--- config.mk ---
export PLATFORM = ihp-sg13g2
export DESIGN_NAME = sc_io_debounce_flat
export DESIGN_NICKNAME = d
export VERILOG_FILES = /design/src/rtl/sc_io_pkg.sv /design/src/rtl/sc_io_debounce_if.sv /design/src/rtl/sc_debounce_bit.sv /design/src/rtl/sc_io_debounce.sv /design/src/flat_wrapper.sv
export SDC_FILE = /design/constraint.sdc
export NUM_CORES = 1
export LEC_CHECK = 0
export BUFFER_PORTS_ARGS = -buffer_cell sg13g2_buf_2
export CAP_MARGIN = 20
export CELL_PAD_IN_SITES_DETAIL_PLACEMENT = 0
export CELL_PAD_IN_SITES_GLOBAL_PLACEMENT = 1
export CORE_ASPECT_RATIO = 1.25
export CORE_MARGIN = 20
export CORE_UTILIZATION = 45
export DETAILED_ROUTE_END_ITERATION = 10
export PLACE_DENSITY = 0.84
export SLEW_MARGIN = 20
export SYNTH_ARGS = -nofsm -noshare
export SYNTH_HDL_FRONTEND = slang
export SYNTH_SLANG_ARGS = --single-unit
export TNS_END_PERCENT = 10
--- constraint.sdc ---
create_clock -name clock -period 2.2 [get_ports clock]
set_input_delay 0.11 -clock clock [delete_from_list [all_inputs] [get_ports clock]]
set_output_delay 0.11 -clock clock [all_outputs]
set_load 0.05 [all_outputs]
--- src/rtl/sc_io_pkg.sv ---
// Shared constants for the single-cycle computer's switch/key MMIO input path.
// Latency: n/a (constants only).
// Backpressure: n/a.
package sc_io_pkg;

    localparam logic [31:0] SW_ADDR  = 32'hffffff00;
    localparam logic [31:0] KEY_ADDR = 32'hffffff10;

    localparam int DEBOUNCE_CYCLES_DEFAULT = 50000;

    // Synchroniser reset levels in raw pin polarity: switches off, keys released.
    localparam logic SW_SYNC_RESET  = 1'b0;
    localparam logic KEY_SYNC_RESET = 1'b1;

    function automatic int debounce_cnt_width(input int cycles);
        return $clog2(cycles) + 1;
    endfunction

endpackage

--- src/rtl/sc_io_debounce_if.sv ---
// Pin/MMIO-side bundle of the switch/key conditioning stage.
// Latency: n/a (wires only).
// Backpressure: none; levels and sticky flags only.
interface sc_io_debounce_if #(
    parameter int N_SW  = 10,
    parameter int N_KEY = 4
);
    logic [N_SW-1:0]  sw_raw;
    logic [N_KEY-1:0] key_raw;
    logic             key_clr;
    logic [N_SW-1:0]  sw_out;
    logic [N_KEY-1:0] key_level;
    logic [N_KEY-1:0] key_event;
    logic             irq;

    // Pins and MMIO decoder side.
    modport master (
        output sw_raw, key_raw, key_clr,
        input  sw_out, key_level, key_event, irq
    );

    // Conditioning stage side.
    modport slave (
        input  sw_raw, key_raw, key_clr,
        output sw_out, key_level, key_event, irq
    );
endinterface

--- src/rtl/sc_debounce_bit.sv ---
// One input bit: 2-flop synchroniser, run-length counter, debounced level register.
// Latency: 2 + DEBOUNCE_CYCLES cycles from a stable raw change to level.
// Backpressure: none.
module sc_debounce_bit
    import sc_io_pkg::*;
#(
    parameter int   DEBOUNCE_CYCLES = DEBOUNCE_CYCLES_DEFAULT,
    parameter logic RESET_LEVEL     = 1'b0,
    parameter logic INVERT          = 1'b0
) (
    input  logic clock,
    input  logic reset,
    input  logic raw,
    output logic level,
    output logic rise
);
    localparam int             CW       = debounce_cnt_width(DEBOUNCE_CYCLES);
    localparam logic [CW-1:0]  CNT_LAST = CW'(DEBOUNCE_CYCLES - 1);

    logic [1:0]    sync;
    logic [CW-1:0] cnt;
    logic [CW-1:0] cnt_nxt;
    logic          level_nxt;
    logic          samp;

    assign samp = sync[1] ^ INVERT;

    always_comb begin
        cnt_nxt   = '0;
        level_nxt = level;
        if (samp != level) begin
            if (cnt == CNT_LAST) begin
                level_nxt = samp;
            end else begin
                cnt_nxt = cnt + CW'(1);
            end
        end
    end

    // Rising edge of the debounced level, visible the cycle before it registers.
    assign rise = level_nxt & ~level;

    always_ff @(posedge clock) begin
        if (reset) begin
            sync  <= {2{RESET_LEVEL}};
            cnt   <= '0;
            level <= 1'b0;
        end else begin
            sync  <= {sync[0], raw};
            cnt   <= cnt_nxt;
            level <= level_nxt;
        end
    end
endmodule

--- src/rtl/sc_io_debounce.sv ---
// Debounced switch levels and sticky key-press flags for the switch/key MMIO registers.
// Latency: 2 + DEBOUNCE_CYCLES to levels; key_event sets with key_level; irq one cycle later.
// Backpressure: none; key_clr clears flags, a same-cycle press wins. Option: SC_IO_DEBOUNCE_IRQ_EN.
module sc_io_debounce
    import sc_io_pkg::*;
#(
    parameter int N_SW            = 10,
    parameter int N_KEY           = 4,
    parameter int DEBOUNCE_CYCLES = DEBOUNCE_CYCLES_DEFAULT
) (
    input  logic            clock,
    input  logic            reset,
    sc_io_debounce_if.slave io
);
    logic [N_SW-1:0]  sw_level;
    logic [N_SW-1:0]  sw_rise_unused;
    logic [N_KEY-1:0] key_level;
    logic [N_KEY-1:0] key_rise;
    logic [N_KEY-1:0] key_event_q;

    for (genvar i = 0; i < N_SW; i++) begin : g_sw
        sc_debounce_bit #(
            .DEBOUNCE_CYCLES (DEBOUNCE_CYCLES),
            .RESET_LEVEL     (SW_SYNC_RESET),
            .INVERT          (1'b0)
        ) u_bit (
            .clock (clock),
            .reset (reset),
            .raw   (io.sw_raw[i]),
            .level (sw_level[i]),
            .rise  (sw_rise_unused[i])
        );
    end

    // Keys are active-low at the pin; the debounced level is active-high.
    for (genvar i = 0; i < N_KEY; i++) begin : g_key
        sc_debounce_bit #(
            .DEBOUNCE_CYCLES (DEBOUNCE_CYCLES),
            .RESET_LEVEL     (KEY_SYNC_RESET),
            .INVERT          (1'b1)
        ) u_bit (
            .clock (clock),
            .reset (reset),
            .raw   (io.key_raw[i]),
            .level (key_level[i]),
            .rise  (key_rise[i])
        );
    end

    always_ff @(posedge clock) begin
        if (reset) begin
            key_event_q <= '0;
        end else begin
            key_event_q <= (io.key_clr ? '0 : key_event_q) | key_rise;
        end
    end

    assign io.sw_out    = sw_level;
    assign io.key_level = key_level;
    assign io.key_event = key_event_q;

`ifdef SC_IO_DEBOUNCE_IRQ_EN
    logic irq_q;

    always_ff @(posedge clock) begin
        if (reset) begin
            irq_q <= 1'b0;
        end else begin
            irq_q <= |key_event_q;
        end
    end

    assign io.irq = irq_q;
`else
    assign io.irq = 1'b0;
`endif
endmodule

--- src/flat_wrapper.sv ---
// flat-port wrapper written by rule: the top's interface ports become plain ports
module sc_io_debounce_flat import sc_io_pkg::*;
#(
    parameter int N_SW            = 10,
    parameter int N_KEY           = 4,
    parameter int DEBOUNCE_CYCLES = DEBOUNCE_CYCLES_DEFAULT
)
  (clock, reset, io_sw_raw, io_key_raw, io_key_clr, io_sw_out, io_key_level, io_key_event, io_irq);
  sc_io_debounce_if #(.N_SW(N_SW), .N_KEY(N_KEY)) io_i ();
  input  logic clock;
  input  logic reset;
  input wire logic [$bits(io_i.sw_raw)-1:0] io_sw_raw;
  input wire logic [$bits(io_i.key_raw)-1:0] io_key_raw;
  input wire logic [$bits(io_i.key_clr)-1:0] io_key_clr;
  output wire logic [$bits(io_i.sw_out)-1:0] io_sw_out;
  output wire logic [$bits(io_i.key_level)-1:0] io_key_level;
  output wire logic [$bits(io_i.key_event)-1:0] io_key_event;
  output wire logic [$bits(io_i.irq)-1:0] io_irq;
  assign io_i.sw_raw = io_sw_raw;
  assign io_i.key_raw = io_key_raw;
  assign io_i.key_clr = io_key_clr;
  assign io_sw_out = io_i.sw_out;
  assign io_key_level = io_i.key_level;
  assign io_key_event = io_i.key_event;
  assign io_irq = io_i.irq;
  sc_io_debounce #(.N_SW(N_SW), .N_KEY(N_KEY), .DEBOUNCE_CYCLES(DEBOUNCE_CYCLES)) u_core (.clock(clock), .reset(reset), .io(io_i));
endmodule
==> summary.md, run 1 <==
| Metric | Value |
|---|---|
| HPWL Detailed | 25900 microns |
| I/O Buffers | 34 |
| Lkg Pwr | 1840 nW |
| Post-Syn Area | 0.0263 sq mm |
| Die area | 0.0796 sq mm |
| Top-count cell post-synth | dfrbpq_1 |
| Tapcells | 0 |
| Peak VDD IR | 6.27 mV |
| CTS tree | done |
| Worst Setup SP | u_core.g_sw[5].u_bit.cnt[4]$_SDFF_PP0_ |
| PwrDens | 388 mW/mm^2 |
| Initial Util | 0.460 |
| Period utilization | 0.714 |
| Fin. max-slew vios | 0 |
| Gpl congestion | 0.484 |
| CP Data Required Time | 2.38 ns |
| Vias | 9853 |
| DRT Wirelength | 35300 microns |
| Setup total negative slack | 0 ns |
| Hold path start | io_key_clr |
| Crit path cell chain | nor4_2, nand4_1, o21ai_1, buf_1, nor2_1 |
| Wl on Metal2 | 21400 microns |
| Post-synth cell types | 34 |
| Dominant cells by area after synthesis | dfrbpq_1 53%, xnor2_1 8.1%, nor2_1 6.7% |
| Iter 0 DRT Violations | 450 |
| Hold Fails Final Rpt | 0 |
| Drt drc | 0 |
| Antenna cell count | 0 |
| Num CTS Buffers | 45 |
| Post-CTS setup buffers | 0 |
| Max-slew headroom | 0.813 |
| WL Metal3 | 13500 microns |
| Post-route ant nets | 0 |
| Yosys reg bits | 284 |
| CP delay by family, top | simple AND/OR/NAND/NOR gates |
| Initial antenna violation count | 0 |
| Top-area cell type share of the netlist area | 0.529 |
| H-tree depth | 3 |
| DR top layer | Metal4 |
| GRT Residual Overflow | 0 |
| CP max-delay cell | o21ai_1 |
| Die height | 310 microns |
| Avg WL per Cell | 19.9 microns |
| Fraction of layout cells with a size suffix above 1 | 0.0574 |
| MaxCap Viol Count | 0 |
| Synth area leader | dfrbpq_1 |
| Worst hold path class | input port to flop |
| Fmax | 637 MHz |
| First-pass GRT wire length | 59500 microns |
| Minimum clock period | 1.57 ns |
| Row cnt | 70 |
| Cell count after synthesis | 1500 |
| Startpoint types | flop |
| Largest net degree at the start of global routing | 9 |
| Vias in the first global route | 10080 |
| Primary FF master, synth | dfrbpq_1 |
| Final Total Pwr | 11.6 mW |
| Critical path peak fanout | 7 |
| Status | complete, no violations |
| Final setup violation count | 0 |
| Worst slew pin tran | 0.469 ns |
| Hold slack final | 0.0323 ns |
| Clock Latency Late Sink | 0.30 ns |
| Commonest cells post-synth | 284 x dfrbpq_1, 242 x nor2_1, 147 x xnor2_1 |
| Setup CP Type | flop to flop |
| Warnings from Yosys | 1 |
| Largest stage delay, worst path | 0.45 ns |
| RSZ-0062 raised after global routing | no |
| Die Wd | 256 microns |
| Crit end category | flop |
| Syn Area/Cell | 17.5 sq um |
| # IOs | 36 |
| Vias per cell | 5.55 |
| Worst Path Arrival | 1.75 ns |
| Clock sink count | 284 |
| GRT Overall Usage | 0.0588 |
| Bufs and invs on worst path | 1 |
| Clock transition at the registers of the reported paths | 0.02 ns |
| Clk buf depth | 3 |
| Core Region | 0.0572 sq mm |
| CTS root buf | buf_8 |
| Nets | 1790 |
| Worst r2r src | u_core.g_sw[5].u_bit.cnt[4]$_SDFF_PP0_ |
| Metal4 routed WL | 385 microns |
| Detailed Routing Iterations Pass 1 | 4 |
| Number of max-fanout violations in the final report | 0 |
| Post-synthesis sequential area ratio | 0.529 |
| Final Skew | 0.00720 ns |
| P&R area growth vs syn | 13.5% |
[state kept, by name, indices dropped and copies added (netlist names)]
register / cells
u_core.g_sw.u_bit.cnt: 170
u_core.g_sw.u_bit.sync: 20
u_core.g_sw.u_bit.level: 10
u_core.g_key.u_bit.level: 4
u_core.g_key.u_bit.cnt: 68
u_core.io.key_event: 4
u_core.g_key.u_bit.sync: 8
[kinds of logic (layout without fill, tap and decap cells)]
| kind of cell | Yosys count | in the layout | share of synthesized area |
|---|---|---|---|
| AO/OA/AOI/OAI | 48 | 48 | 0.0183 |
| XOR/XNOR | 221 | 221 | 0.122 |
| buffers and inverters | 194 | 187 | 0.0628 |
| flip-flops | 284 | 284 | 0.529 |
| multiplexers | 13 | 13 | 0.00896 |
| other | 2 | 285 | 0.000552 |
| AND/OR/NAND/NOR | 738 | 738 | 0.259 |
[cells in the final DEF (no fill, tap or decap), types with 6 or more instances in the layout]
| cell type | instances |
|---|---|
| dfrbpq_1 | 284 |
| tiehi | 284 |
| nor2_1 | 242 |
| xnor2_1 | 147 |
| nand4_1 | 87 |
| nor4_1 | 81 |
| xor2_1 | 74 |
| nand2_1 | 69 |
| nor2b_1 | 53 |
| nand3_1 | 49 |
| inv_1 | 44 |
| nor3_1 | 43 |
| buf_1 | 43 |
| buf_16 | 40 |
| buf_2 | 34 |
| and4_1 | 29 |
| o21ai_1 | 18 |
| or2_1 | 17 |
| a21oi_1 | 17 |
| dlygate4sd3_1 | 15 |
| or3_1 | 13 |
| a21o_1 | 13 |
| mux2_1 | 13 |
| nand2b_1 | 12 |
| and2_1 | 11 |
| nor2_2 | 10 |
| or4_1 | 9 |
| buf_8 | 9 |
| nor4_2 | 6 |
[worst paths after layout]
path	depth (start not counted)	slack [ns]	endpoint
worst min-delay path	3	0.03	u_core.io.key_event[3]$_SDFF_PP0_
worst max register to register	5	0.63	u_core.g_sw[5].u_bit.cnt[4]$_SDFF_PP0_
worst min register to register	1	0.26	u_core.g_sw[2].u_bit.sync[1]$_SDFF_PP0_
worst max-delay path	5	0.63	u_core.g_sw[5].u_bit.cnt[4]$_SDFF_PP0_
[power by group]
| part | switching [mW] | internal (mW) | total [mW] |
|---|---|---|---|
| logic | 0.105 | 0.0502 | 0.156 |
| clock network | 1.48 | 2.93 | 4.41 |
| registers | 0.0131 | 7.01 | 7.03 |
[routing by layer]
layer   GRT usage  vias up
Metal5          0        -
Metal4          0        0
Metal3     0.0825       91
Metal2      0.161     4275
Metal1          -     5487
[stage by stage]
stage / util / instances / cell area (sq um) / setup WS, ns
after detailed placement: 0.483 / 1711 / 27600 / 0.634
final: 0.523 / 1776 / 29900 / 0.630
after floorplan: - / 1783 / 28400 / 1.05
after global placement: 0.483 / 1711 / 27600 / 0.684
after global routing: 0.523 / 1776 / 29900 / 0.461
after CTS: 0.523 / 1776 / 29900 / 0.621
[worst min-delay path: cells and delay by family]
family / cells / cell delay [ns]
buffers and inverters: 1 / 0.07
AOI/OAI and AO/OA: 1 / 0.05
and+or+nand+nor: 1 / 0.07
[area by class of cell]
class	instances	area, sq um
clock inverters	1	10.9
fillers	3119	27300
flip-flops and latches	284	13900
multi-input cells	1020	10700
repair buffers	92	865
inverters	45	247
clock buffers	49	2030
tie cells	285	2070
[timing repair]
item,CTS,global route
endpoints found under the hold margin,14,0
setup endpoints to repair,0,0
hold buffers,15,0
gates resized for setup,0,0
No activity file was read; power rests on OpenSTA's default activity.
==> run 2, diff against run 1 <==
- clock period: 2.2 -> 1.6 ns (I/O delays scaled with it)
==> summary.md, run 2 (synthesized netlist as in run 1, its figures left out) <==
| Metric | Value |
|---|---|
| Row cnt | 70 |
| Startpoint types | flop |
| Worst slew pin tran | 0.422 ns |
| Post-Place Cells | 1719 |
| Die area | 0.0796 sq mm |
| CTS root buf | buf_8 |
| CTS tree | done |
| GRT Overall Usage | 0.0585 |
| Lkg Pwr | 1840 nW |
| Flip-flop and latch area | 0.0139 sq mm |
| Hold Fails Final Rpt | 0 |
| Initial antenna violation count | 0 |
| Nets | 1798 |
| Minimum clock period | 1.32 ns |
| Setup ws final | 0.282 ns |
| Vias in the first global route | 9997 |
| Hold slack final | 0.0199 ns |
| Multi-input gate area | 0.0107 sq mm |
| Max-slew headroom | 0.832 |
| CP max-delay cell | o21ai_1 |
| Most frequent cells in the layout | 284 x dfrbpq_1, 284 x tiehi, 242 x nor2_1, 147 x xnor2_1, 87 x nand4_1 |
| Setup CP Type | flop to flop |
| P&R area growth vs syn | 13.9% |
| Clock sink count | 284 |
| Num CTS Buffers | 45 |
| Detailed Routing Iterations Pass 1 | 4 |
| Crit path top cell by count | buf_1 |
| Max reg flops | 170 |
| Worst Path Arrival | 1.50 ns |
| Setup total negative slack | 0 ns |
| Worst hold path class | input port to flop |
| Iter 0 DRT Violations | 450 |
| Largest net degree at the start of global routing | 9 |
| Die Wd | 256 microns |
| H-tree depth | 3 |
| Drt drc | 0 |
| Largest regs | u_core.g_sw.u_bit.cnt (170), u_core.g_key.u_bit.cnt (68), u_core.g_sw.u_bit.sync (20) |
| Core Region | 0.0572 sq mm |
| Fin. max-slew vios | 0 |
| HPWL Detailed | 25600 microns |
| Crit path cell chain | nand4_1, buf_1, buf_1, o21ai_1, buf_8, nor2_1 |
| Gpl congestion | 0.483 |
| Clock transition at the registers of the reported paths | 0.02 ns |
| CP delay by family, top | buffers and inverters |
| Post-CTS setup buffers | 0 |
| MaxCap Viol Count | 0 |
| RSZ-0062 raised after global routing | no |
| Die height | 310 microns |
| Post-DP Area | 0.0277 sq mm |
| GRT Residual Overflow | 0 |
| Non-filler instance count after layout | 1784 |
| Design area | 0.0300 sq mm |
| Final Skew | 0.0104 ns |
| Antenna cell count | 0 |
| Crit end category | flop |
| Fmax | 759 MHz |
| # IOs | 36 |
| Largest stage delay, worst path | 0.32 ns |
| Clk buf depth | 3 |
| Pre-CTS setup slack | 0.292 ns |
| Fillers | 3124 |
| I/O Buffers | 34 |
| Vias per cell | 5.51 |
| Initial Util | 0.460 |
| Biggest register | u_core.g_sw.u_bit.cnt |
| Fraction of layout cells with a size suffix above 1 | 0.0617 |
| PwrDens | 533 mW/mm^2 |
| Tapcells | 0 |
| Critical path peak fanout | 7 |
| Clock Latency Late Sink | 0.31 ns |
| Avg WL per Cell | 19.8 microns |
| Number of max-fanout violations in the final report | 0 |
| Peak VDD IR | 14.9 mV |
| Period utilization | 0.824 |
| Final setup violation count | 0 |
| Status | complete, no violations |
| CP Data Required Time | 1.78 ns |
| Vias | 9838 |
| Bufs and invs on worst path | 3 |
| First-pass GRT wire length | 59000 microns |
| Post-route ant nets | 0 |
| DRT Wirelength | 35300 microns |
==> run 2: power by group <==
group	internal [mW]	total [mW]	switching [mW]
Combinational	0.0740	0.220	0.146
Sequential	9.64	9.66	0.0177
Clock	4.04	6.10	2.06
Total	13.8	16.0	2.23
==> run 2: path summary, 6_finish.rpt <==
| kind | start | endpoint | slack (ns) | cells past startpoint |
|---|---|---|---|---|
| max | u_core.g_key[3].u_bit.cnt[0]$_SDFF_PP0_ | u_core.g_key[3].u_bit.cnt[10]$_SDFF_PP0_ | 0.28 | 6 |
| min | reset | u_core.io.key_event[1]$_SDFF_PP0_ | 0.02 | 2 |
| max reg2reg | u_core.g_key[3].u_bit.cnt[0]$_SDFF_PP0_ | u_core.g_key[3].u_bit.cnt[10]$_SDFF_PP0_ | 0.28 | 6 |
| min reg2reg | u_core.g_sw[2].u_bit.sync[0]$_SDFF_PP0_ | u_core.g_sw[2].u_bit.sync[1]$_SDFF_PP0_ | 0.25 | 1 |
==> run 2: metal layers <==
| layer | wire [microns] | track usage |
|---|---|---|
| Metal2 | 20700 | 0.156 |
| Metal3 | 14100 | 0.0850 |
| Metal4 | 472 | 0 |
| Metal5 | 7 | 0 |
==> run 2: area by class of cell <==
class,instances,share of cell area
multi-input combinational,1020,0.358
clock buffer,49,0.0676
tie,285,0.0690
clock inverter,1,0.000363
timing repair buffer,100,0.0323
inverter,45,0.00823
sequential,284,0.464
==> run 2: repair_timing <==
action / CTS / global route
endpoints found under the hold margin: 18 / 0
resized for setup: 0 / 0
hold buffers: 15 / 0
==> run 2: stage by stage <==
step / utilization / total power, mW
after floorplan: - / 9.89
after global routing: 0.524 / 16.4
after CTS: 0.524 / 16.1
after detailed placement: 0.484 / 9.93
final: 0.524 / 16.0
after global placement: 0.484 / 9.93
==> run 2: worst register-to-register path, stage delays in order (launching register included) <==
cell and delay (ns):
dfrbpq_1 0.23, nand4_1 0.16, buf_1 0.14, buf_1 0.15
o21ai_1 0.32, buf_8 0.17, nor2_1 0.04
